--- src/rtl/fwd_hazard_ctrl.sv ---
// rtl/fwd_hazard_ctrl.sv - forwarding mux selects, load-use stall and EX bubble control
module fwd_hazard_ctrl #(
  parameter int REG_AW = 5,
  parameter int CNT_W  = 16
) (
  input  logic              clk,
  input  logic              rst_n,
  input  logic              id_valid,
  input  logic [REG_AW-1:0] id_rs1,
  input  logic [REG_AW-1:0] id_rs2,
  input  logic              id_use_rs1,
  input  logic              id_use_rs2,
  input  logic [REG_AW-1:0] id_rd,
  input  logic              id_regwen,
  input  logic              id_memread,
  input  logic              id_use_pc,
  input  logic              ex_flush,
  output logic              a_sel1,
  output logic [1:0]        a_sel2,
  output logic [1:0]        b_sel2,
  output logic              stall,
  output logic              ex_bubble,
  output logic [CNT_W-1:0]  stall_cnt
);

  // EX shadow fields
  logic              ex_valid_q, ex_valid_d;
  logic [REG_AW-1:0] ex_rs1_q, ex_rs1_d;
  logic [REG_AW-1:0] ex_rs2_q, ex_rs2_d;
  logic [REG_AW-1:0] ex_rd_q, ex_rd_d;
  logic              ex_regwen_q, ex_regwen_d;
  logic              ex_memread_q, ex_memread_d;
  logic              ex_use_pc_q, ex_use_pc_d;

  // MEM shadow fields
  logic              mem_valid_q;
  logic [REG_AW-1:0] mem_rd_q;
  logic              mem_regwen_q;
  logic              mem_memread_q;

  // WB shadow fields
  logic              wb_valid_q;
  logic [REG_AW-1:0] wb_rd_q;
  logic              wb_regwen_q;

  logic [CNT_W-1:0]  cnt_q, cnt_d;

  logic load_use;
  logic rs1_dep, rs2_dep;
  logic mem_fwd_ok, wb_fwd_ok;
  logic mem_hit_a, mem_hit_b, wb_hit_a, wb_hit_b;

  // Load in EX whose rd is read by the instruction in ID
  always_comb begin
    rs1_dep  = id_use_rs1 & (id_rs1 == ex_rd_q);
    rs2_dep  = id_use_rs2 & (id_rs2 == ex_rd_q);
    load_use = id_valid & ex_valid_q & ex_memread_q & ex_regwen_q &
               (ex_rd_q != '0) & (rs1_dep | rs2_dep);
  end

  // Flush overrides the stall since the ID instruction is squashed anyway;
  // gating with rst_n keeps both controls low for the whole reset window.
  assign stall     = rst_n & load_use & ~ex_flush;
  assign ex_bubble = stall | (rst_n & ex_flush);
  assign stall_cnt = cnt_q;

  // Next EX contents: ID fields, or an all-zero NOP when bubbling
  always_comb begin
    ex_valid_d   = id_valid;
    ex_rs1_d     = id_rs1;
    ex_rs2_d     = id_rs2;
    ex_rd_d      = id_rd;
    ex_regwen_d  = id_regwen;
    ex_memread_d = id_memread;
    ex_use_pc_d  = id_use_pc;
    if (ex_bubble) begin
      ex_valid_d   = 1'b0;
      ex_rs1_d     = '0;
      ex_rs2_d     = '0;
      ex_rd_d      = '0;
      ex_regwen_d  = 1'b0;
      ex_memread_d = 1'b0;
      ex_use_pc_d  = 1'b0;
    end
  end

  // Saturating count of load-use stall cycles
  always_comb begin
    cnt_d = cnt_q;
    if (stall && (cnt_q != {CNT_W{1'b1}})) begin
      cnt_d = cnt_q + CNT_W'(1);
    end
  end

  // Pipeline shadow registers; MEM and WB advance every edge
  always_ff @(posedge clk or negedge rst_n) begin
    if (!rst_n) begin
      ex_valid_q    <= 1'b0;
      ex_rs1_q      <= '0;
      ex_rs2_q      <= '0;
      ex_rd_q       <= '0;
      ex_regwen_q   <= 1'b0;
      ex_memread_q  <= 1'b0;
      ex_use_pc_q   <= 1'b0;
      mem_valid_q   <= 1'b0;
      mem_rd_q      <= '0;
      mem_regwen_q  <= 1'b0;
      mem_memread_q <= 1'b0;
      wb_valid_q    <= 1'b0;
      wb_rd_q       <= '0;
      wb_regwen_q   <= 1'b0;
      cnt_q         <= '0;
    end else begin
      ex_valid_q    <= ex_valid_d;
      ex_rs1_q      <= ex_rs1_d;
      ex_rs2_q      <= ex_rs2_d;
      ex_rd_q       <= ex_rd_d;
      ex_regwen_q   <= ex_regwen_d;
      ex_memread_q  <= ex_memread_d;
      ex_use_pc_q   <= ex_use_pc_d;
      mem_valid_q   <= ex_valid_q;
      mem_rd_q      <= ex_rd_q;
      mem_regwen_q  <= ex_regwen_q;
      mem_memread_q <= ex_memread_q;
      wb_valid_q    <= mem_valid_q;
      wb_rd_q       <= mem_rd_q;
      wb_regwen_q   <= mem_regwen_q;
      cnt_q         <= cnt_d;
    end
  end

  // Producer matches; loads in MEM and x0 never forward
  always_comb begin
    mem_fwd_ok = mem_valid_q & mem_regwen_q & ~mem_memread_q & (mem_rd_q != '0);
    wb_fwd_ok  = wb_valid_q & wb_regwen_q & (wb_rd_q != '0);
    mem_hit_a  = mem_fwd_ok & (mem_rd_q == ex_rs1_q);
    mem_hit_b  = mem_fwd_ok & (mem_rd_q == ex_rs2_q);
    wb_hit_a   = wb_fwd_ok & (wb_rd_q == ex_rs1_q);
    wb_hit_b   = wb_fwd_ok & (wb_rd_q == ex_rs2_q);
  end

  // Operand mux selects for the EX instruction; MEM beats WB, PC beats both
  always_comb begin
    a_sel1 = 1'b0;
    a_sel2 = 2'b00;
    b_sel2 = 2'b00;
    if (ex_valid_q) begin
      if (ex_use_pc_q) begin
        a_sel1 = 1'b1;
      end else if (mem_hit_a) begin
        a_sel2 = 2'b10;
      end else if (wb_hit_a) begin
        a_sel2 = 2'b01;
      end
      if (mem_hit_b) begin
        b_sel2 = 2'b10;
      end else if (wb_hit_b) begin
        b_sel2 = 2'b01;
      end
    end
  end

endmodule

--- config.mk ---
export PLATFORM = asap7
export DESIGN_NAME = fwd_hazard_ctrl
export DESIGN_NICKNAME = d
export VERILOG_FILES = /design/src/rtl/fwd_hazard_ctrl.sv
export SDC_FILE = /design/constraint.sdc
export NUM_CORES = 1
export LEC_CHECK = 0
export ABC_AREA = 1
export BUFFER_PORTS_ARGS = -buffer_cell BUFx2_ASAP7_75t_R
export CORE_MARGIN = 2
export CORE_UTILIZATION = 59
export CORNER = BC
export DETAILED_ROUTE_END_ITERATION = 16
export GPL_TIMING_DRIVEN = 0
export PLACE_DENSITY_LB_ADDON = 0.1
export SKIP_CTS_REPAIR_TIMING = 1
export SYNTH_ARGS = -nofsm -noshare
export SYNTH_HDL_FRONTEND = slang
export SYNTH_SLANG_ARGS = --single-unit
--- constraint.sdc ---
# times in ps, capacitances in fF
create_clock -name clk -period 491 [get_ports clk]
set_input_delay 0 -clock clk [delete_from_list [all_inputs] [get_ports clk]]
set_output_delay 0 -clock clk [all_outputs]
set_load 2 [all_outputs]
==> flow_metrics.env, run 1 <==
export IMPL_status="finished with violations"
export IMPL_violations="negative hold slack"
export IMPL_cp_num_buf_inv=3
export IMPL_layout_common_cells="BUFx2, INVx1, DFFASRHQNx1, TIEHIx1, XOR2x2"
export IMPL_synth_distinct_cells=30
export IMPL_p_sw_uw=89.1
export IMPL_grt_usage_pct=5.42
export IMPL_hold_viol=17
export IMPL_die_h_um=12.7
export IMPL_crit_required_ps=491
export IMPL_cts_tree="built"
export IMPL_wl_um=889
export IMPL_m2Wirelength_um=286
export IMPL_slew_headroom_pct=47.4
export IMPL_place_gp_congestion=0.571
export IMPL_synthCells=289
export IMPL_path_cells="XOR2x2 > NAND3x1 > NOR2x1 > OAI21x1 > INVx3 > AO21x2 > BUFx12f > BUFx2"
export IMPL_rsz0062_at_grt="no"
export IMPL_portBuffers=46
export IMPL_dr_wl_m4_um=80
export IMPL_fmax_ghz=3.62
export IMPL_leakagePower_uw=0.0306
export IMPL_dieArea_sq_um=161
export IMPL_ant_nets=0
export IMPL_syn_area_per_cell_sq_um=0.155
export IMPL_gr_usage_m3_pct=10.5
export IMPL_clockRootBuffer="BUFx2"
export IMPL_timing_rr_end="ex_rs1_q[1]"
export IMPL_cts_sinks=50
export IMPL_hp_class="primary input to asynchronous set/reset pin"
export IMPL_worstMarginPinSlew_ps=168
export IMPL_gr_max_usage_layer="M2"
export IMPL_overflow=0
export IMPL_drv_slew=0
export IMPL_power_internal_uw=170
export IMPL_finalSetupViolCount=0
export IMPL_swShare_pct=34.4
export IMPL_fin_tns_setup_ps=0
export IMPL_clkLatencyLatePin_ps=43
export IMPL_clkPwrFrac_pct=27.1
export IMPL_setup_ws_ps=215
export IMPL_end_kind="output port"
export IMPL_p_seq_share_pct=46.4
export IMPL_crit_family="flip-flops"
export IMPL_cp_slowest_stage_delay_ps=59
export IMPL_vias_per_cell=5.55
export IMPL_ys_seq_elements=50
export IMPL_p_comb_share_pct=26.6
export IMPL_min_period_ps=276
export IMPL_grt_pass1_vias=2482
export IMPL_p_per_area_mw_per_mm2=4450
export IMPL_drtPass1Iterations=3
export IMPL_cp_slowest_cell="DFFASRHQNx1"
export IMPL_grt_start_max_net_pins=53
export IMPL_fin_worst_skew_ps=4.59
export IMPL_utilization_pct=80.5
export IMPL_ys_warn_count=1
export IMPL_rows=31
export IMPL_grt_pass1_wl_um=1160
export IMPL_final_common_cell="BUFx2"
export IMPL_ff2ff_setup_slack_ps=242
export IMPL_post_drt_wl_per_cell_um=1.67
export IMPL_place_ws_ps=223
export IMPL_htree_levels=2
export IMPL_drc_errors=0
export IMPL_m2_usage_pct=11.7
export IMPL_peakVddDrop_v=0.00146
export IMPL_path_clk_slew_ps=34
export IMPL_syn2layout_area_growth_pct=30.2
export IMPL_critPathKind="flip-flop to output port"
export IMPL_synth_cell_area_sq_um=44.7
export IMPL_hold_ws_ps=-7.89
export IMPL_m3_length_um=492
export IMPL_coreArea_sq_um=72.3
export IMPL_grtUsagem4_pct=2.38
export IMPL_drv_cap=0
export IMPL_drt_iter0_drc=43
export IMPL_cp_data_arrival_time_ps=276
export IMPL_final_layout_size_suffix_gt1_share_pct=50.5
export IMPL_start_util_pct=61.9
export IMPL_ys_seq_area_share_pct=42.4
export IMPL_nNetsFinal=492
export IMPL_cp_start_kind="flip-flop"
export IMPL_cts_buffers=5
export IMPL_pin_count=47
export IMPL_path_max_fanout=10
export IMPL_reg2reg_depth=9
export IMPL_dpl_hpwl_um=583
export IMPL_r2r_start="ex_rd_q[0]"
export IMPL_diodes=0
export IMPL_num_vias=2949
export IMPL_cts_buffer_depth=2
export IMPL_post_route_period_util_pct=56.2
export IMPL_dieWidth_um=12.7
-- routing by layer --
layer  vias to the layer above  share of wire (%)
M7                           -                  0
M2                        1613                 32
M3                         141                 55
M4                          32                9.0
M1                        1163                  -
M5                           0                3.3
M6                           0                  0
-- registers in the layout (all words and copies together) (netlist names) --
signal         cells
ex_memread_q       1
ex_rd_q            5
ex_regwen_q        1
ex_rs1_q           5
ex_rs2_q           5
ex_use_pc_q        1
ex_valid_q         1
mem_memread_q      1
mem_rd_q           5
mem_regwen_q       1
mem_valid_q        1
stall_cnt         16
wb_rd_q            5
wb_regwen_q        1
wb_valid_q         1
-- logic make-up (layout without fill, tap and decap cells) --
kind of cell    Yosys count  after routing  synth area share [%]
compound gates           26             26                  6.65
xor+xnor                 38             38                  13.6
buf+inv                  65            196                  8.15
flops                    50             50                  42.4
other cells               1             50                0.0978
simple gates            109            109                  29.1
-- worst max path at each step --
stage | slack, ps | startpoint | cells past startpoint | to
4_1_cts | 227 | ex_rd_q[0] | 8 | ex_bubble
5_1_grt | 209 | ex_rd_q[0] | 8 | ex_bubble
3_3_place_gp | 228 | rst_n | 11 | stall_cnt[12]
6_report | 215 | ex_rd_q[0] | 8 | ex_bubble
2_1_floorplan | 276 | stall_cnt[0] | 9 | stall_cnt[7]
3_5_place_dp | 223 | rst_n | 11 | stall_cnt[12]
-- power by group through the flow --
stage          Clock, uW  Combinational (uW)  Sequential, uW
2_1_floorplan          0                42.5             122
3_3_place_gp           0                52.4             123
3_5_place_dp           0                53.0             123
4_1_cts             69.7                53.1             120
5_1_grt             74.9                71.9             121
6_report            70.1                68.8             120
-- worst register-to-register path, delay by kind of cell, from the launching register on --
kind	cells	stage delay (ps)
AO/OA/AOI/OAI	2	57
XOR/XNOR	1	29
AND/OR/NAND/NOR	3	41
flip-flops	1	59
buffers and inverters	3	51
-- cell usage after synthesis, drive strengths merged --
master     count  area share, %
AOI21          5            1.3
OAI21         14            3.7
OR5            1           0.26
BUF            5            2.1
OA21           1           0.23
NAND3          6            2.4
AND2          14            2.7
XNOR2         10            3.6
TIEHI          1          0.098
NOR3           5            2.1
DFFASRHQN     50             42
AND5           1           0.26
INV           60            6.0
AND3           8            1.6
OA211          1           0.26
NOR2          39             10
AND4           2           0.46
AO21           4           0.81
NAND2         33            8.9
AOI211         1           0.39
XOR2          28             10
-- final cells by class --
type | instances | area (sq um)
Clock inverter | 2 | 0.160
Inverter | 60 | 2.70
Tie cell | 50 | 2.19
Clock buffer | 6 | 0.437
Fill cell | 312 | 14.1
Buffer | 5 | 0.948
Sequential cell | 50 | 19.0
Tap cell | 62 | 1.81
Multi-Input combinational cell | 173 | 22.1
Timing Repair Buffer | 123 | 8.97
-- metrics by stage --
stage	cells	power, uW	instance area (sq um)
finish	531	259	58.2
global route	531	268	58.2
CTS	454	243	52.6
detailed placement	446	176	52.0
global placement	446	176	52.0
floorplan	338	165	46.9
(Power assumes the default switching activity.)
==> inputs of run 2 (changes only) <==
CORE_UTILIZATION = 53   (was 59)
clock period = 250 ps   (was 491 ps; I/O delays follow)
==> flow_metrics.env, run 2 (synthesis gave the netlist of run 1 again) <==
export IMPL_grt_pass1_wl_um=1160
export IMPL_grt_pass1_vias=2461
export IMPL_p_per_area_mw_per_mm2=8790
export IMPL_overflow=0
export IMPL_clkLatencyLatePin_ps=44
export IMPL_cts_buffer_depth=2
export IMPL_start_util_pct=55.0
export IMPL_hold_ws_ps=1.13
export IMPL_pin_count=47
export IMPL_end_kind="flip-flop"
export IMPL_vias_per_cell=5.41
export IMPL_crit_required_ps=280
export IMPL_cp_data_arrival_time_ps=268
export IMPL_hp_class="primary input to asynchronous set/reset pin"
export IMPL_rows=33
export IMPL_stdcell_area_sq_um=59.0
export IMPL_hold_viol=0
export IMPL_fin_worst_skew_ps=4.67
export IMPL_dieWidth_um=13.2
export IMPL_rsz0062_at_grt="no"
export IMPL_grtUsagem4_pct=2.24
export IMPL_path_depth=9
export IMPL_place_gp_congestion=0.557
export IMPL_diodes=0
export IMPL_final_layout_size_suffix_gt1_share_pct=50.7
export IMPL_htree_levels=2
export IMPL_gr_usage_m3_pct=9.40
export IMPL_grt_start_max_net_pins=53
export IMPL_leakagePower_uw=0.0312
export IMPL_path_cells="NOR2x2 > NAND2x2 > NOR3x2 > NAND3x2 > NOR2x2 > AOI21x1 > BUFx12f > NAND2x2 > NAND2x2"
export IMPL_dr_wl_m4_um=63
export IMPL_crit_family="simple AND/OR/NAND/NOR gates"
export IMPL_utilization_pct=72.5
export IMPL_final_common_cell="BUFx2"
export IMPL_cp_start_kind="flip-flop"
export IMPL_placed_area_sq_um=52.2
export IMPL_layout_common_cells="BUFx2, INVx1, DFFASRHQNx1, TIEHIx1, XOR2x2"
export IMPL_setup_ws_ps=12.1
export IMPL_m2Wirelength_um=315
export IMPL_fin_tns_setup_ps=0
export IMPL_cts_tree="built"
export IMPL_path_max_fanout=10
export IMPL_cp_common_cell="NAND2x2"
export IMPL_path_clk_slew_ps=37
export IMPL_post_drt_wl_per_cell_um=1.52
export IMPL_dpl_hpwl_um=571
export IMPL_coreArea_sq_um=81.3
export IMPL_cts_buffers=5
export IMPL_m2_usage_pct=11.3
export IMPL_min_period_ps=238
export IMPL_drc_errors=0
export IMPL_largest_reg_flops=16
export IMPL_critPathKind="flip-flop to flip-flop"
export IMPL_clockRootBuffer="BUFx2"
export IMPL_cp_num_buf_inv=1
export IMPL_drv_slew=0
export IMPL_grt_usage_pct=5.04
export IMPL_die_h_um=13.2
export IMPL_num_vias=2903
export IMPL_fmax_ghz=4.20
export IMPL_worstMarginPinSlew_ps=182
export IMPL_cts_sinks=50
export IMPL_syn2layout_area_growth_pct=31.8
export IMPL_finalSetupViolCount=0
export IMPL_post_route_period_util_pct=95.1
export IMPL_wl_um=818
export IMPL_cp_slowest_cell="DFFASRHQNx1"
export IMPL_peakVddDrop_v=0.00285
export IMPL_drt_iter0_drc=51
export IMPL_drv_cap=0
export IMPL_dieArea_sq_um=174
export IMPL_status="finished clean"
export IMPL_reg2reg_depth=9
export IMPL_slew_headroom_pct=43.1
export IMPL_place_ws_ps=-14.2
export IMPL_cp_slowest_stage_delay_ps=58
export IMPL_m3_length_um=416
export IMPL_portBuffers=46
export IMPL_gr_max_usage_layer="M2"
export IMPL_ant_nets=0
export IMPL_nNetsFinal=494
export IMPL_drtPass1Iterations=4
==> run 2: cell types whose count changed in the layout (fill, tap and decap cells not counted) <==
| cell | previous run | this run |
|---|---|---|
| BUFx2 | 130 | 120 |
| BUFx3 | 1 | 11 |
| BUFx4f | 0 | 1 |
| CKINVDCx5p33 | 0 | 1 |
| INVx3 | 2 | 1 |
| INVx4 | 1 | 2 |
==> run 2: path summary, 6_finish.rpt <==
kind,from,to,slack [ps]
max in group asynchronous,rst_n,stall_cnt[8],199
setup reg to reg,stall_cnt[0],stall_cnt[8],12
setup / recovery,stall_cnt[0],stall_cnt[8],12
hold / removal,rst_n,ex_rs2_q[2],1
min in group clk,id_rs2[3],ex_rs2_q[3],3
hold reg to reg,mem_valid_q,wb_valid_q,29
==> run 2: report_power, final <==
part / internal (uW) / switching (uW) / leakage [uW]
registers: 221 / 14.4 / 0.00553
clock network: 37.9 / 109 / 0.000442
logic: 76.1 / 59.2 / 0.0252
==> run 2: stage by stage <==
stage	power, uW	instances
floorplan	324	338
global placement	345	450
detailed placement	346	450
CTS	488	458
global route	535	537
finish	518	537
==> run 2: routing by layer <==
| metal | up-vias | part of all wire [%] |
|---|---|---|
| M1 | 1167 | - |
| M2 | 1584 | 39 |
| M3 | 126 | 51 |
| M4 | 26 | 7.7 |
| M5 | 0 | 2.7 |
| M6 | 0 | 0 |
| M7 | - | 0 |
==> run 2: worst reg2reg max path, stage by stage (launching register included) <==
cell	delay (ps)
DFFASRHQNx1	58
NOR2x2	19
NAND2x2	21
NOR3x2	19
NAND3x2	24
NOR2x2	12
AOI21x1	26
BUFx12f	24
NAND2x2	15
NAND2x2	7
==> run 2: cell type report <==
type                       count  area [sq um]
buffer                         5         0.948
clock buffer                   5         0.365
clock inverter                 3         0.496
fill                         430          22.4
inverter                      60          2.70
multi-input combinational    173          22.1
sequential                    50          19.0
tap                           66          1.92
tie                           50          2.19
timing repair buffer         125          9.30
==> inputs of run 3 (changes only) <==
CORE_UTILIZATION = 54   (was 53)
CTS_BUF_LIST = BUFx2_ASAP7_75t_R BUFx4_ASAP7_75t_R BUFx8_ASAP7_75t_R   (was unset)
==> flow_metrics.env, run 3 (synthesis gave the netlist of run 1 again) <==
export IMPL_cp_start_kind="flip-flop"
export IMPL_rows=33
export IMPL_final_layout_size_suffix_gt1_share_pct=50.5
export IMPL_worstHoldPathCells=6
export IMPL_overflow=0
export IMPL_dieArea_sq_um=172
export IMPL_grt_start_max_net_pins=53
export IMPL_htree_levels=2
export IMPL_ant_nets=0
export IMPL_m3_length_um=393
export IMPL_portBuffers=46
export IMPL_diodes=0
export IMPL_coreArea_sq_um=80.4
export IMPL_cp_slowest_stage_delay_ps=57
export IMPL_placed_area_sq_um=52.2
export IMPL_timing_rr_end="stall_cnt[12]"
export IMPL_slew_headroom_pct=55.2
export IMPL_grt_usage_pct=5.25
export IMPL_cp_slowest_cell="DFFASRHQNx1"
export IMPL_drv_slew=0
export IMPL_fillerInstances=417
export IMPL_grt_pass1_vias=2482
export IMPL_crit_required_ps=250
export IMPL_place_gp_congestion=0.558
export IMPL_hp_start="id_rd[4]"
export IMPL_leakagePower_uw=0.0311
export IMPL_cp_data_arrival_time_ps=243
export IMPL_cts_sinks=50
export IMPL_min_period_ps=243
export IMPL_crit_path_start="ex_rd_q[0]"
export IMPL_p_per_area_mw_per_mm2=8820
export IMPL_drv_cap=0
export IMPL_syn2layout_area_growth_pct=30.9
export IMPL_drtPass1Iterations=3
export IMPL_clkLatencyLatePin_ps=42
export IMPL_post_drt_wl_per_cell_um=1.49
export IMPL_finalSetupViolCount=0
export IMPL_hold_viol=0
export IMPL_fmax_ghz=4.11
export IMPL_wl_um=795
export IMPL_crit_family="flip-flops"
export IMPL_num_vias=2871
export IMPL_hp_class="primary input to flip-flop"
export IMPL_drt_iter0_drc=51
export IMPL_multi_input_area_sq_um=22.1
export IMPL_critPathKind="flip-flop to output port"
export IMPL_worstMarginPinSlew_ps=143
export IMPL_path_cells="XOR2x2 > NAND2x1 > NOR3x1 > OAI21x1 > INVx3 > AO21x2 > BUFx12f > BUFx3"
export IMPL_end_kind="output port"
export IMPL_post_route_period_util_pct=97.4
export IMPL_utilization_pct=72.9
export IMPL_r2r_start="stall_cnt[0]"
export IMPL_dpl_hpwl_um=573
export IMPL_clockRootBuffer="BUFx2"
export IMPL_start_util_pct=55.7
export IMPL_seq_area_sq_um=19.0
export IMPL_die_h_um=13.1
export IMPL_path_max_fanout=10
export IMPL_cts_tree="built"
export IMPL_nNetsFinal=492
export IMPL_cp_num_buf_inv=3
export IMPL_largest_reg_flops=16
export IMPL_fin_worst_skew_ps=4.82
export IMPL_vias_per_cell=5.37
export IMPL_grt_pass1_wl_um=1160
export IMPL_path_clk_slew_ps=32
export IMPL_hold_end="ex_rd_q[4]"
export IMPL_drc_errors=0
export IMPL_ff2ff_setup_slack_ps=11
export IMPL_reg2reg_depth=9
export IMPL_m2Wirelength_um=295
export IMPL_cts_buffer_depth=2
export IMPL_stdcell_area_sq_um=58.6
export IMPL_dr_wl_m4_um=75
export IMPL_layout_common_cells="BUFx2, INVx1, DFFASRHQNx1, TIEHIx1, XOR2x2"
export IMPL_status="finished clean"
export IMPL_peakVddDrop_v=0.00384
export IMPL_final_common_cell="BUFx2"
export IMPL_cts_buffers=5
export IMPL_dieWidth_um=13.1
export IMPL_pin_count=47
-- run 3: cell count changes in the layout (fill, tap and decap cells not counted) --
cell | previous run | this run
INVx4 | 2 | 0
BUFx3 | 11 | 8
BUFx8 | 0 | 1
BUFx4f | 1 | 0
CKINVDCx5p33 | 1 | 0
INVx3 | 1 | 3
BUFx2 | 120 | 122
-- run 3: cell type report --
cell class                      instances  share of cell area (%)
Multi-Input combinational cell        173                    37.7
Inverter                               60                    4.61
Clock buffer                            6                   0.921
Tap cell                               66                    3.29
Tie cell                               50                    3.74
Buffer                                  5                    1.62
Clock inverter                          2                   0.249
Sequential cell                        50                    32.4
Timing Repair Buffer                  123                    15.5
-- run 3: per-stage QoR --
stage | setup WS, ps | TNS [ps] | total power (uW) | hold slack, ps | std cells
floorplan | 35.4 | 0 | 324 | -16.9 | 338
detailed placement | -15.9 | -140 | 346 | 16.3 | 450
global placement | -15.2 | -130 | 345 | 16.1 | 450
global route | -1.07 | -1.07 | 533 | 0.937 | 535
CTS | -15.0 | -15.0 | 490 | -32.0 | 458
finish | 6.55 | 0 | 517 | 1.65 | 535
-- run 3: power breakdown --
group          internal [uW]  switching (uW)
Sequential               221            14.3
Combinational           74.2            57.9
Clock                   50.3            98.7
Total                    346             171
-- run 3: worst max-delay path by stage --
stage               cells after the start  slack [ps]             to
finish                                  8           7      ex_bubble
global route                            8          -1      ex_bubble
CTS                                     8         -15      ex_bubble
detailed placement                     11         -16  stall_cnt[10]
global placement                       11         -15   stall_cnt[9]
floorplan                               9          35   stall_cnt[7]
-- run 3: metal layers --
layer,vias to the layer above,GRT usage [%],share of wire [%]
M7,-,0,0
M6,2,0,0
M5,2,1.62,3.8
M4,31,2.24,9.4
M3,116,10.4,49
M2,1556,11.4,37
M1,1164,-,-
-- run 3: worst reg2reg max path, delay by kind of cell, from the launching register on --
family	cells	stage delay, ps
AND/OR/NAND/NOR	7	119
buffers and inverters	1	23
AO/OA/AOI/OAI	1	26
flip-flops	1	58
